--- src/rtl/sobel_window_stage_if.sv ---
// Window-in / edge-pixel-out bundle for the Sobel stage; master is the upstream
// window source (also drives stall), slave is the Sobel stage itself.
interface sobel_window_stage_if #(
   parameter int DATA_W = 8,
   parameter int CNT_W  = 14
);
   logic [DATA_W-1:0] p1, p2, p3, p4, p5, p6, p7, p8, p9;
   logic              win_valid;
   logic              win_last;
   logic              stall;
   logic [DATA_W-1:0] edge_pix;
   logic              edge_valid;
   logic              frame_done;
   logic [CNT_W-1:0]  pix_count;

   modport master (
      output p1, p2, p3, p4, p5, p6, p7, p8, p9, win_valid, win_last, stall,
      input  edge_pix, edge_valid, frame_done, pix_count
   );

   modport slave (
      input  p1, p2, p3, p4, p5, p6, p7, p8, p9, win_valid, win_last, stall,
      output edge_pix, edge_valid, frame_done, pix_count
   );
endinterface

--- src/rtl/sobel_window_stage.sv ---
// Sobel gradient magnitude |Gx|+|Gy| on a 3x3 window; SOBEL_THRESH_EN binarises against THRESH.
// Latency 3 cycles, one window per cycle.
// stall=1 freezes every register including outputs; inputs are not sampled while stalled.
module sobel_window_stage #(
   parameter int                DATA_W = 8,
   parameter int                CNT_W  = 14,
   parameter logic [DATA_W-1:0] THRESH = DATA_W'(64)
)(
   input  logic                  clk,
   input  logic                  rst,
   sobel_window_stage_if.slave   io
);
   localparam int W = DATA_W + 3;

   function automatic logic [W-1:0] ext(input logic [DATA_W-1:0] p);
      return {3'b000, p};
   endfunction

   logic [W-1:0]        gx_pos, gx_neg, gy_pos, gy_neg;
   logic signed [W-1:0] gx_nxt, gy_nxt;
   logic signed [W-1:0] s1_gx, s1_gy;
   logic                v1, l1;

   logic [W-1:0]        abs_gx, abs_gy, m_nxt;
   logic [W-1:0]        s2_m;
   logic                v2, l2;

   logic [DATA_W-1:0]   pix_nxt;
   logic [CNT_W-1:0]    cnt_inc;
   logic                frame_closed;

   // Stage 1: operands are zero-extended so the signed difference never overflows.
   always_comb begin
      gx_pos = ext(io.p3) + (ext(io.p6) << 1) + ext(io.p9);
      gx_neg = ext(io.p1) + (ext(io.p4) << 1) + ext(io.p7);
      gy_pos = ext(io.p7) + (ext(io.p8) << 1) + ext(io.p9);
      gy_neg = ext(io.p1) + (ext(io.p2) << 1) + ext(io.p3);
      gx_nxt = signed'(gx_pos - gx_neg);
      gy_nxt = signed'(gy_pos - gy_neg);
   end

   always_comb begin
      abs_gx = s1_gx[W-1] ? W'(-s1_gx) : W'(s1_gx);
      abs_gy = s1_gy[W-1] ? W'(-s1_gy) : W'(s1_gy);
      m_nxt  = abs_gx + abs_gy;
   end

`ifdef SOBEL_THRESH_EN
   always_comb begin
      pix_nxt = (s2_m >= W'(THRESH)) ? '1 : '0;
   end
`else
   logic unused_thresh;
   assign unused_thresh = ^THRESH;

   always_comb begin
      pix_nxt = (|s2_m[W-1:DATA_W]) ? '1 : s2_m[DATA_W-1:0];
   end
`endif

   always_comb begin
      cnt_inc = (io.pix_count == '1) ? io.pix_count : io.pix_count + CNT_W'(1);
   end

   // frame_closed remembers that the last counted pixel ended a frame, so the
   // next counted pixel restarts at 1 even across bubbles.
   always_ff @(posedge clk) begin
      if (rst) begin
         s1_gx         <= '0;
         s1_gy         <= '0;
         v1            <= 1'b0;
         l1            <= 1'b0;
         s2_m          <= '0;
         v2            <= 1'b0;
         l2            <= 1'b0;
         io.edge_pix   <= '0;
         io.edge_valid <= 1'b0;
         io.frame_done <= 1'b0;
         io.pix_count  <= '0;
         frame_closed  <= 1'b0;
      end else if (!io.stall) begin
         s1_gx         <= gx_nxt;
         s1_gy         <= gy_nxt;
         v1            <= io.win_valid;
         l1            <= io.win_valid & io.win_last;
         s2_m          <= m_nxt;
         v2            <= v1;
         l2            <= l1;
         io.edge_pix   <= pix_nxt;
         io.edge_valid <= v2;
         io.frame_done <= v2 & l2;
         if (v2) begin
            io.pix_count <= frame_closed ? CNT_W'(1) : cnt_inc;
            frame_closed <= l2;
         end
      end
   end
endmodule

--- src/flat_wrapper.sv ---
// flat-port wrapper written by rule: the top's interface ports become plain ports
module sobel_window_stage_flat 
#(
   parameter int                DATA_W = 8,
   parameter int                CNT_W  = 14,
   parameter logic [DATA_W-1:0] THRESH = DATA_W'(64)
)
  (clk, rst, io_p1, io_p2, io_p3, io_p4, io_p5, io_p6, io_p7, io_p8, io_p9, io_win_valid, io_win_last, io_stall, io_edge_pix, io_edge_valid, io_frame_done, io_pix_count);
  sobel_window_stage_if #(.DATA_W(DATA_W), .CNT_W(CNT_W)) io_i ();
  input  logic clk;
  input  logic rst;
  input wire logic [$bits(io_i.p1)-1:0] io_p1;
  input wire logic [$bits(io_i.p2)-1:0] io_p2;
  input wire logic [$bits(io_i.p3)-1:0] io_p3;
  input wire logic [$bits(io_i.p4)-1:0] io_p4;
  input wire logic [$bits(io_i.p5)-1:0] io_p5;
  input wire logic [$bits(io_i.p6)-1:0] io_p6;
  input wire logic [$bits(io_i.p7)-1:0] io_p7;
  input wire logic [$bits(io_i.p8)-1:0] io_p8;
  input wire logic [$bits(io_i.p9)-1:0] io_p9;
  input wire logic [$bits(io_i.win_valid)-1:0] io_win_valid;
  input wire logic [$bits(io_i.win_last)-1:0] io_win_last;
  input wire logic [$bits(io_i.stall)-1:0] io_stall;
  output wire logic [$bits(io_i.edge_pix)-1:0] io_edge_pix;
  output wire logic [$bits(io_i.edge_valid)-1:0] io_edge_valid;
  output wire logic [$bits(io_i.frame_done)-1:0] io_frame_done;
  output wire logic [$bits(io_i.pix_count)-1:0] io_pix_count;
  assign io_i.p1 = io_p1;
  assign io_i.p2 = io_p2;
  assign io_i.p3 = io_p3;
  assign io_i.p4 = io_p4;
  assign io_i.p5 = io_p5;
  assign io_i.p6 = io_p6;
  assign io_i.p7 = io_p7;
  assign io_i.p8 = io_p8;
  assign io_i.p9 = io_p9;
  assign io_i.win_valid = io_win_valid;
  assign io_i.win_last = io_win_last;
  assign io_i.stall = io_stall;
  assign io_edge_pix = io_i.edge_pix;
  assign io_edge_valid = io_i.edge_valid;
  assign io_frame_done = io_i.frame_done;
  assign io_pix_count = io_i.pix_count;
  sobel_window_stage #(.DATA_W(DATA_W), .CNT_W(CNT_W), .THRESH(THRESH)) u_core (.clk(clk), .rst(rst), .io(io_i));
endmodule
--- config.mk ---
export PLATFORM = asap7
export DESIGN_NAME = sobel_window_stage_flat
export DESIGN_NICKNAME = d
export VERILOG_FILES = /design/src/rtl/sobel_window_stage_if.sv /design/src/rtl/sobel_window_stage.sv /design/src/flat_wrapper.sv
export SDC_FILE = /design/constraint.sdc
export NUM_CORES = 1
export LEC_CHECK = 0
export BUFFER_PORTS_ARGS = -buffer_cell BUFx2_ASAP7_75t_R
export CAP_MARGIN = 20
export CORE_ASPECT_RATIO = 0.75
export CORE_MARGIN = 1.2
export CORE_UTILIZATION = 55
export CORNER = WC
export CTS_BUF_LIST = BUFx16f_ASAP7_75t_R
export DETAILED_ROUTE_END_ITERATION = 10
export PLACE_DENSITY = 0.86
export SYNTH_ARGS = -nofsm -noshare
export SYNTH_HDL_FRONTEND = slang
export SYNTH_SLANG_ARGS = --single-unit
--- constraint.sdc ---
# times in ps, capacitances in fF
create_clock -name clk -period 1389 [get_ports clk]
set_input_delay 69.45 -clock clk [delete_from_list [all_inputs] [get_ports clk]]
set_output_delay 69.45 -clock clk [all_outputs]
set_load 2 [all_outputs]
==> out/results.ini, run 1 <==
[clocking]
cts_setup_buffers=0
post_cts_resize_count=0
cts_max_level=3
cts.clk_slew.worst_paths_ps=14
cts_max_path_buffers=2
cts_made_buffers=9
root_buffer=BUFx16f
worstSkewPairLatency_ps=64
postCtsHoldBufs=0
clock-sinks=60
tritoncts=built

[power]
p_int_w=0.000190
vdd_ir_drop_max_mv=1.25
power_density_nw_per_um2=3300
leakage_nw=949
swShare_pct=35.7
pwr-share-clk_pct=18.2
switching_power_w=0.000106
power_frac_comb_pct=58.9
seq_power_share_pct=22.9

[sta]
slew_viol_final=0
slew_headroom_pct=24.3
fin_tns_setup_ps=0
fin_worst_skew_ps=4.46
worst_pin_slew_ps=242
fin_crit_sh_pct=77.2
fmax_mhz=932
fin_ws_ps=316
hold_violations=0
rsz0062_at_grt=false
setup_viol=0
period_minus_slack_ps=1073

[routing]
drcViolationCount=0
via_count=5308
drtIter0Drc=114
wl_per_cell_um=1.74
ant_nets=0
dr.pass1.iters=4
vias_per_cell=6.75
routed_wl_um=1360

[synth]
mappedNetlistNets=790
synth_area_um2=81.2
ys_seq_area_share_pct=21.5
synthDistinctLibCells=35
yosys_warnings=1
synth_ff_type=DFFHQNx1
synthCells=653
ys_ff_latch=60
synth_area_per_cell_um2=0.124
synth-async-reset-ratio_pct=0

[final_layout]
final_area_um2=89.7
layout-drive-gt1-share_pct=42.8
syn_to_final_growth_pct=10.5
layout.nets=842
num_antenna_cells=0

[die]
fp.dieH_um=12.9
die_w_um=16.4
fp.coreArea_um2=143
rows=38
start_util_pct=56.6
io_pins=101
die_area_um2=212

[worst_setup_path]
r2r_end=u_core.s2_m[8]
cp-start-kind=primary input
r2r_setup_slack_ps=580
required_ps=1422
cp_cell_sequence=BUFx2, AND2x2, MAJx2, MAJx2, FAx1, INVx1, MAJx2, MAJx2, INVx1, FAx1, FAx1, INVx1, FAx1, OA22x2, OA221x2, AOI211x1, OA211x2, OR4x1, OAI22x1
endpoint=u_core.s1_gx[10]
startpoint=io_p3[1]
crit_path_max_incr_delay_ps=164
cp_data_arrival_time_ps=1105
critPathMaxFanout=5
cpMaxStageDelayCell=FAx1
r2r-start=u_core.s1_gx[10]
rr_worst_depth=15
critical_path_class=primary input to register
worstSetupEndpointType=register

[placement]
post-place-ws_ps=255
portBuffers=92
dpl_cell_area_um2=86.4
dp_hpwl_um=1150
place_congestion=0.540

[hold_path]
hold_class=primary input to register

[grt]
grt_usage_pct=8.17
gr-total-overflow=0
grt_start_max_net_pins=43
grt_pass1_vias=5338
grt_pass1_wl_um=2320

[flow_run]
maxCapViolCount=0

[outcome]
run_status=completed

==> state kept, by name (all words and copies together), names as in the netlist <==
| name | flops |
|---|---|
| u_core.v1 | 1 |
| u_core.l2 | 1 |
| u_core.l1 | 1 |
| u_core.s1_gy | 11 |
| u_core.s2_m | 10 |
| u_core.frame_closed | 1 |
| u_core.io.edge_pix | 8 |
| u_core.s1_gx | 10 |
| u_core.io.frame_done | 1 |
| u_core.io.edge_valid | 1 |
| u_core.v2 | 1 |
| u_core.io.pix_count | 14 |
==> worst min-delay path by stage <==
| stage | end | slack [ps] | cells past startpoint | startpoint |
|---|---|---|---|---|
| global route | u_core.io.pix_count[8] | 75 | 2 | rst |
| global placement | u_core.io.edge_pix[0] | 91 | 1 | u_core.io.edge_pix[0] |
| CTS | u_core.io.pix_count[8] | 70 | 2 | rst |
| detailed placement | u_core.io.edge_pix[0] | 94 | 1 | u_core.io.edge_pix[0] |
| finish | u_core.io.pix_count[8] | 73 | 2 | rst |
| floorplan | u_core.io.pix_count[13] | 84 | 1 | u_core.io.pix_count[13] |
==> metal layers <==
layer	GRT usage [%]	routed length, um	vias up
M1	-	-	2058
M5	1.86	28	0
M3	16.8	672	262
M4	3.53	145	32
M7	0	0	-
M2	17.7	518	2956
M6	0	0	0
==> cell usage after synthesis (2+ instances only) <==
master | count | area (um2)
NAND2x1 | 36 | 3.15
OA21x2 | 21 | 2.14
INVx1 | 127 | 5.55
AO31x2 | 2 | 0.467
FAx1 | 60 | 12.2
DFFHQNx1 | 60 | 17.5
OR3x1 | 6 | 0.525
AND4x1 | 14 | 1.43
OR5x1 | 3 | 0.350
AO21x1 | 19 | 1.66
XNOR2x2 | 50 | 8.02
MAJx2 | 34 | 4.46
OR2x2 | 9 | 0.787
AOI211x1 | 4 | 0.700
NOR2x1 | 30 | 2.62
AND2x2 | 16 | 1.40
AOI221x1 | 3 | 0.612
OA211x2 | 35 | 4.08
AND3x1 | 12 | 1.05
AO221x1 | 10 | 1.46
XOR2x2 | 24 | 3.85
BUFx3 | 3 | 0.262
BUFx2 | 49 | 3.57
AOI21x1 | 8 | 0.933
OAI21x1 | 3 | 0.350
OR4x1 | 6 | 0.612
==> layout by cell type, fill, tap and decap left out, types with 16 or more instances in the layout <==
master and n:
AO21x1 19, AND2x2 16, NOR2x1 30, OA21x2 21
MAJx2 34, INVx1 127, BUFx2 92, OA211x2 35
XOR2x2 24, NAND2x1 36, DFFHQNx1 60, FAx1 60
XNOR2x2 50
==> power by group through the flow <==
stage | sequential, W | clock [W] | combinational (W)
floorplan | 0.0000655 | 0 | 0.000166
global placement | 0.0000685 | 0 | 0.000171
detailed placement | 0.0000689 | 0 | 0.000175
CTS | 0.0000680 | 0.0000544 | 0.000175
global route | 0.0000688 | 0.0000557 | 0.000184
finish | 0.0000680 | 0.0000539 | 0.000174
==> cell families after synthesis <==
logic type | share of synthesized area [%]
XOR/XNOR | 14.6
flip-flops | 21.5
adder cells (fa/ha/maj) | 20.6
AO/OA/AOI/OAI | 16.3
AND/OR/NAND/NOR | 15.4
buffers and inverters | 11.6
==> layout make-up <==
cell class	instances	area, um2
Clock buffer	9	2.89
Timing Repair Buffer	93	6.79
Sequential cell	60	17.5
Clock inverter	7	0.423
Tap cell	76	2.22
Fill cell	673	53.8
Inverter	127	5.57
Multi-Input combinational cell	414	54.4
==> metrics by stage <==
| stage | total power, W | cells | utilization, % | hold slack (ps) |
|---|---|---|---|---|
| after floorplan | 0.000231 | 653 | - | 83.7 |
| after global placement | 0.000240 | 770 | 60.2 | 90.6 |
| after detailed placement | 0.000244 | 770 | 60.2 | 94.2 |
| after CTS | 0.000298 | 786 | 62.5 | 69.7 |
| after global routing | 0.000308 | 786 | 62.5 | 75.0 |
| final | 0.000296 | 786 | 62.5 | 73.2 |
==> worst max-delay path: cells and delay by family <==
family                   cells  cell delay (ps)
AND/OR/NAND/NOR              2               96
adder cells (fa/ha/maj)      8              602
AO/OA/AOI/OAI                5              231
buffers and inverters        4              104
Note: power is estimated with default switching activity, not from simulation.
==> run 2, diff against run 1 <==
--- a/config.mk
+++ b/config.mk
@@ -5,11 +5,12 @@
 export SDC_FILE = /design/constraint.sdc
 export NUM_CORES = 1
 export LEC_CHECK = 0
+export ABC_AREA = 1
 export BUFFER_PORTS_ARGS = -buffer_cell BUFx2_ASAP7_75t_R
 export CAP_MARGIN = 20
 export CORE_ASPECT_RATIO = 0.75
 export CORE_MARGIN = 1.2
-export CORE_UTILIZATION = 55
+export CORE_UTILIZATION = 53
 export CORNER = WC
 export CTS_BUF_LIST = BUFx16f_ASAP7_75t_R
 export DETAILED_ROUTE_END_ITERATION = 10
==> constraint.sdc (replaced) <==
# times in ps, capacitances in fF
create_clock -name clk -period 941 [get_ports clk]
set_input_delay 47.05 -clock clk [delete_from_list [all_inputs] [get_ports clk]]
set_output_delay 47.05 -clock clk [all_outputs]
set_load 2 [all_outputs]
==> out/results.ini, run 2 <==
[die]
die_w_um=16.9  ; was 16.4 um
io_pins=101  ; unchanged
start_util_pct=54.9  ; was 56.6%
fp.dieH_um=13.3  ; was 12.9 um
die_area_um2=224  ; was 212 um2
fp.coreArea_um2=152  ; was 143 um2
rows=39  ; was 38

[final_layout]
final_cells=851  ; was 786
layout.nets=907  ; was 842
final_area_um2=93.7  ; was 89.7 um2
num_antenna_cells=0  ; unchanged
regMostFlops=u_core.io.pix_count  ; unchanged
layout-drive-gt1-share_pct=38.8  ; was 42.8%
top_regs=u_core.io.pix_count x14, u_core.s1_gy x11  ; unchanged
mostFrequentLayoutCells=INVx1, BUFx2, NAND2x1  ; was INVx1, BUFx2, FAx1, DFFHQNx1, XNOR2x2
final_common_cell=INVx1  ; unchanged
syn_to_final_growth_pct=12.4  ; was 10.5%
largest_register_ffs=14  ; unchanged

[placement]
post-place-ws_ps=17.3  ; was 255 ps
portBuffers=92  ; unchanged
dp_hpwl_um=1110  ; was 1150 um
dpl_cell_area_um2=90.5  ; was 86.4 um2
place_inst=837  ; was 770
place_congestion=0.532  ; was 0.540

[hold_path]
hold_class=primary input to register  ; unchanged

[sta]
fmax_mhz=1180
fin_worst_skew_ps=4.53  ; was 4.46 ps
fin_crit_sh_pct=90.3
fin_ws_ps=91.4  ; was 316 ps
worst_pin_slew_ps=252  ; was 242 ps
slew_viol_final=0  ; unchanged
setup_viol=0  ; unchanged
period_minus_slack_ps=850
fin_tns_setup_ps=0  ; unchanged
rsz0062_at_grt=false  ; unchanged
hold_violations=0  ; unchanged
slew_headroom_pct=21.4  ; was 24.3%

[worst_setup_path]
required_ps=981  ; was 1422 ps
worstSetupEndpointType=register  ; unchanged
cp_data_arrival_time_ps=889  ; was 1105 ps
cp-start-kind=primary input  ; unchanged
critical_path_class=primary input to register  ; unchanged
critPathMaxFanout=4  ; was 5

[routing]
drcViolationCount=0  ; unchanged
via_count=5389  ; was 5308
ant_nets=0  ; unchanged
dr.pass1.iters=4  ; unchanged
routed_wl_um=1270  ; was 1360 um
wl_per_cell_um=1.50  ; was 1.74 um
drtIter0Drc=145  ; was 114
vias_per_cell=6.33  ; was 6.75

[power]
leakage_nw=986  ; was 949 nW
power_density_nw_per_um2=4580  ; was 3300 nW/um2
power_w=0.000429  ; was 0.000296 W
vdd_ir_drop_max_mv=1.68  ; was 1.25 mV

[clocking]
cts_max_path_buffers=2  ; unchanged
cts_max_level=3  ; unchanged
cts.clk_slew.worst_paths_ps=13  ; was 14 ps
root_buffer=BUFx16f  ; unchanged
post_cts_resize_count=0  ; unchanged
postCtsHoldBufs=0  ; unchanged
clock-sinks=60  ; unchanged
cts_made_buffers=9  ; unchanged
tritoncts=built  ; unchanged
cts_setup_buffers=0  ; unchanged
worstSkewPairLatency_ps=64  ; about the same

[grt]
grt_pass1_vias=5379  ; was 5338
grt_pass1_wl_um=2260  ; was 2320 um
grt_usage_pct=7.36  ; was 8.17%
grt_start_max_net_pins=37  ; was 43
gr-total-overflow=0  ; unchanged

[synth]
synth-async-reset-ratio_pct=0  ; unchanged
synth_common_cells=INVx1, NAND2x1, DFFHQNx1, FAx1, XOR2x2  ; was INVx1, DFFHQNx1, FAx1
yosys_warnings=1  ; unchanged
synth.area.top_cells=DFFHQNx1, FAx1, XOR2x2, INVx1, NAND2x1  ; was DFFHQNx1, FAx1, XNOR2x2, INVx1, MAJx2
synthDistinctLibCells=34  ; was 35
yosysTopAreaCell=DFFHQNx1  ; unchanged
yosysMostFrequentCell=INVx1  ; unchanged
synth_area_per_cell_um2=0.121  ; was 0.124 um2
synth_area_um2=83.3  ; was 81.2 um2
ys_ff_latch=60  ; unchanged
mappedNetlistNets=825  ; was 790
synthCells=688  ; was 653
yosysTopAreaCellShare_pct=21.0  ; was 21.5%
synth_ff_type=DFFHQNx1  ; unchanged
ys_seq_area_share_pct=21.0  ; was 21.5%

[outcome]
run_status=completed  ; unchanged

[flow_run]
maxCapViolCount=0  ; unchanged

[run 2: final cells by class]
type | count | area [um2]
Clock buffer | 9 | 2.89
Clock inverter | 5 | 0.277
Fill cell | 738 | 58.1
Inverter | 140 | 6.33
Multi-Input combinational cell | 458 | 57.1
Sequential cell | 60 | 17.5
Tap cell | 78 | 2.27
Timing Repair Buffer | 101 | 7.36
[run 2: worst paths after layout]
kind	from	to	slack, ps	depth (start not counted)
min	io_win_last	u_core.l1	48	3
max	io_p3[2]	u_core.s1_gx[8]	91	17
max reg2reg	u_core.s1_gy[0]	u_core.s2_m[7]	134	16
min reg2reg	u_core.l2	u_core.l2	78	1
[run 2: metal layers]
layer | routed length (um) | part of all wire, % | track usage (%) | vias to the layer above
M1 | - | - | - | 2167
M2 | 495 | 39 | 16.8 | 2909
M3 | 572 | 45 | 13.5 | 263
M4 | 150 | 12 | 3.77 | 50
M5 | 53 | 4.2 | 2.23 | 0
M6 | 0 | 0 | 0 | 0
M7 | 0 | 0 | 0 | -
[run 2: through the flow]
step / hold slack, ps / utilization (%)
6_report: 48.2 / 61.7
5_1_grt: 47.0 / 61.7
4_1_cts: 47.8 / 61.7
3_5_place_dp: 76.6 / 59.6
3_3_place_gp: 75.7 / 59.6
2_1_floorplan: 73.7 / -
[run 2: cell families after synthesis]
kind of cell             after synthesis  share of synthesized area, %
buffers and inverters                170                          10.5
AND/OR/NAND/NOR                      169                          19.7
AO/OA/AOI/OAI                        160                          21.0
adder cells (fa/ha/maj)               66                          15.6
XOR/XNOR                              63                          12.1
flip-flops                            60                          21.0
[run 2: power by group]
group	total, W	switching, W	internal [W]	leakage, nW
logic	0.000256	0.000120	0.000135	754
clock network	0.0000774	0.0000253	0.0000520	66.8
registers	0.0000950	0.0000112	0.0000836	165
[run 2: critical path, cell delays in order]
cell,delay [ps]
BUFx2,31
INVx1,31
AOI21x1,23
AO221x1,48
OA21x2,30
FAx1,61
INVx1,33
AOI21x1,20
AO21x1,35
FAx1,87
FAx1,92
INVx1,29
FAx1,130
OA21x2,63
AO22x1,45
XOR2x2,52
OA21x2,30
==> run 3, diff against run 2 <==
--- a/config.mk
+++ b/config.mk
@@ -15,6 +15,7 @@
 export CTS_BUF_LIST = BUFx16f_ASAP7_75t_R
 export DETAILED_ROUTE_END_ITERATION = 10
 export PLACE_DENSITY = 0.86
+export REMOVE_ABC_BUFFERS = 1
 export SYNTH_ARGS = -nofsm -noshare
 export SYNTH_HDL_FRONTEND = slang
 export SYNTH_SLANG_ARGS = --single-unit
==> out/results.ini, run 3 (synthesis results as in run 2) <==
[sta]
fin_crit_sh_pct=91.1  ; was 90.3%
worst_pin_slew_ps=263  ; was 252 ps
fin_worst_skew_ps=4.49  ; was 4.53 ps
fin_tns_setup_ps=0  ; unchanged
slew_headroom_pct=17.9  ; was 21.4%
fmax_mhz=1170  ; was 1180 MHz
period_minus_slack_ps=857  ; was 850 ps
rsz0062_at_grt=false  ; unchanged
setup_viol=0  ; unchanged
fin_ws_ps=83.8  ; was 91.4 ps
slew_viol_final=0  ; unchanged
hold_violations=0  ; unchanged

[final_layout]
post-route-util_pct=61.6  ; was 61.7%
mostFrequentLayoutCells=INVx1, BUFx2, NAND2x1  ; unchanged
final_common_cell=INVx1  ; unchanged
num_antenna_cells=0  ; unchanged
largest_register_ffs=14  ; unchanged
layout-drive-gt1-share_pct=38.8  ; about the same
layout.nets=905  ; was 907
syn_to_final_growth_pct=12.3  ; was 12.4%
final_area_um2=93.6  ; was 93.7 um2
top_regs=u_core.io.pix_count x14, u_core.s1_gy x11  ; unchanged
nFillCells=723  ; was 738
regMostFlops=u_core.io.pix_count  ; unchanged

[placement]
post-place-ws_ps=13.2  ; was 17.3 ps
place_congestion=0.554  ; was 0.532
portBuffers=92  ; unchanged
dpl_cell_area_um2=90.4  ; was 90.5 um2
dp_hpwl_um=1130  ; was 1110 um

[clocking]
post_cts_resize_count=0  ; unchanged
cts_setup_buffers=0  ; unchanged
tritoncts=built  ; unchanged
cts.clk_slew.worst_paths_ps=14  ; was 13 ps
cts_max_path_buffers=2  ; unchanged
cts_made_buffers=9  ; unchanged
cts_max_level=3  ; unchanged
root_buffer=BUFx16f  ; unchanged
postCtsHoldBufs=0  ; unchanged
worstSkewPairLatency_ps=64  ; about the same
clock-sinks=60  ; unchanged

[worst_setup_path]
critical_path_class=primary input to register  ; unchanged
required_ps=980  ; was 981 ps
r2r-start=u_core.s1_gy[0]  ; unchanged
cp-start-kind=primary input  ; unchanged
cp_data_arrival_time_ps=896  ; was 889 ps
startpoint=io_p3[2]  ; unchanged
critPathMaxFanout=4  ; unchanged
worstSetupEndpointType=register  ; unchanged

[grt]
gr-total-overflow=0  ; unchanged
grt_start_max_net_pins=34  ; was 37
grt_pass1_wl_um=2250  ; was 2260 um
grt_pass1_vias=5110  ; was 5379
grt_usage_pct=7.40  ; was 7.36%

[die]
fp.coreArea_um2=152  ; unchanged
io_pins=101  ; unchanged
die_w_um=16.9  ; unchanged
fp.dieH_um=13.3  ; unchanged
rows=39  ; unchanged
die_area_um2=224  ; unchanged
start_util_pct=54.9  ; unchanged

[outcome]
run_status=completed  ; unchanged

[routing]
wl_per_cell_um=1.58  ; was 1.50 um
vias_per_cell=6.37  ; was 6.33
drcViolationCount=0  ; unchanged
drtIter0Drc=127  ; was 145
routed_wl_um=1340  ; was 1270 um
ant_nets=0  ; unchanged
dr.pass1.iters=4  ; unchanged
via_count=5406  ; was 5389

[flow_run]
maxCapViolCount=0  ; unchanged

[hold_path]
hold_start=io_win_last  ; unchanged
hold_class=primary input to register  ; unchanged

[power]
leakage_nw=985  ; was 986 nW
power_density_nw_per_um2=4610  ; was 4580 nW/um2
vdd_ir_drop_max_mv=2.00  ; was 1.68 mV

[run 3: cell count changes in the layout (fill, tap and decap cells not counted), sizes merged]
cell	delta
BUF	-2
[run 3: worst max-delay path, stage by stage]
cell	delay [ps]
BUFx2	31
INVx1	31
AOI21x1	22
AO221x1	48
OA21x2	30
FAx1	61
INVx1	33
AOI21x1	20
AO21x1	34
FAx1	87
FAx1	94
INVx1	30
FAx1	133
OA21x2	64
AO22x1	46
XOR2x2	54
OA21x2	30
[run 3: stage by stage]
| stage | hold slack [ps] | power, W | instances |
|---|---|---|---|
| finish | 43.1 | 0.000431 | 849 |
| global route | 44.5 | 0.000448 | 849 |
| CTS | 42.2 | 0.000433 | 849 |
| detailed placement | 77.0 | 0.000354 | 835 |
| global placement | 75.4 | 0.000351 | 835 |
| floorplan | 38.4 | 0.000326 | 658 |
[run 3: path summary, 6_finish.rpt]
| path | to | slack, ps | depth (start not counted) |
|---|---|---|---|
| worst min-delay path | u_core.l1 | 43 | 3 |
| worst min register to register | u_core.l2 | 77 | 1 |
| worst max register to register | u_core.s2_m[7] | 125 | 16 |
| worst max-delay path | u_core.s1_gx[8] | 84 | 17 |
[run 3: layout make-up]
class                      count  area [um2]  share of cell area [%]
multi-input combinational    458        57.1                    61.0
sequential                    60        17.5                    18.7
clock inverter                 5       0.306                   0.327
timing repair buffer          99        7.22                    7.71
tap                           78        2.27                    2.43
clock buffer                   9        2.89                    3.09
inverter                     140        6.33                    6.76
[run 3: power breakdown]
group	internal, W	switching (W)	leakage [nW]
combinational	0.000135	0.000122	752
clock	0.0000522	0.0000258	67.5
sequential	0.0000836	0.0000113	165
[run 3: per-layer routing]
layer  share of wire [%]  vias to the layer above  wire (um)  track usage [%]
M4                    14                       37        185             4.25
M7                     0                        -          0                0
M2                    38                     2936        507             17.1
M3                    45                      266        609             13.4
M6                     0                        0          0                0
M5                   2.8                        0         37             1.81
M1                     -                     2167          -                -
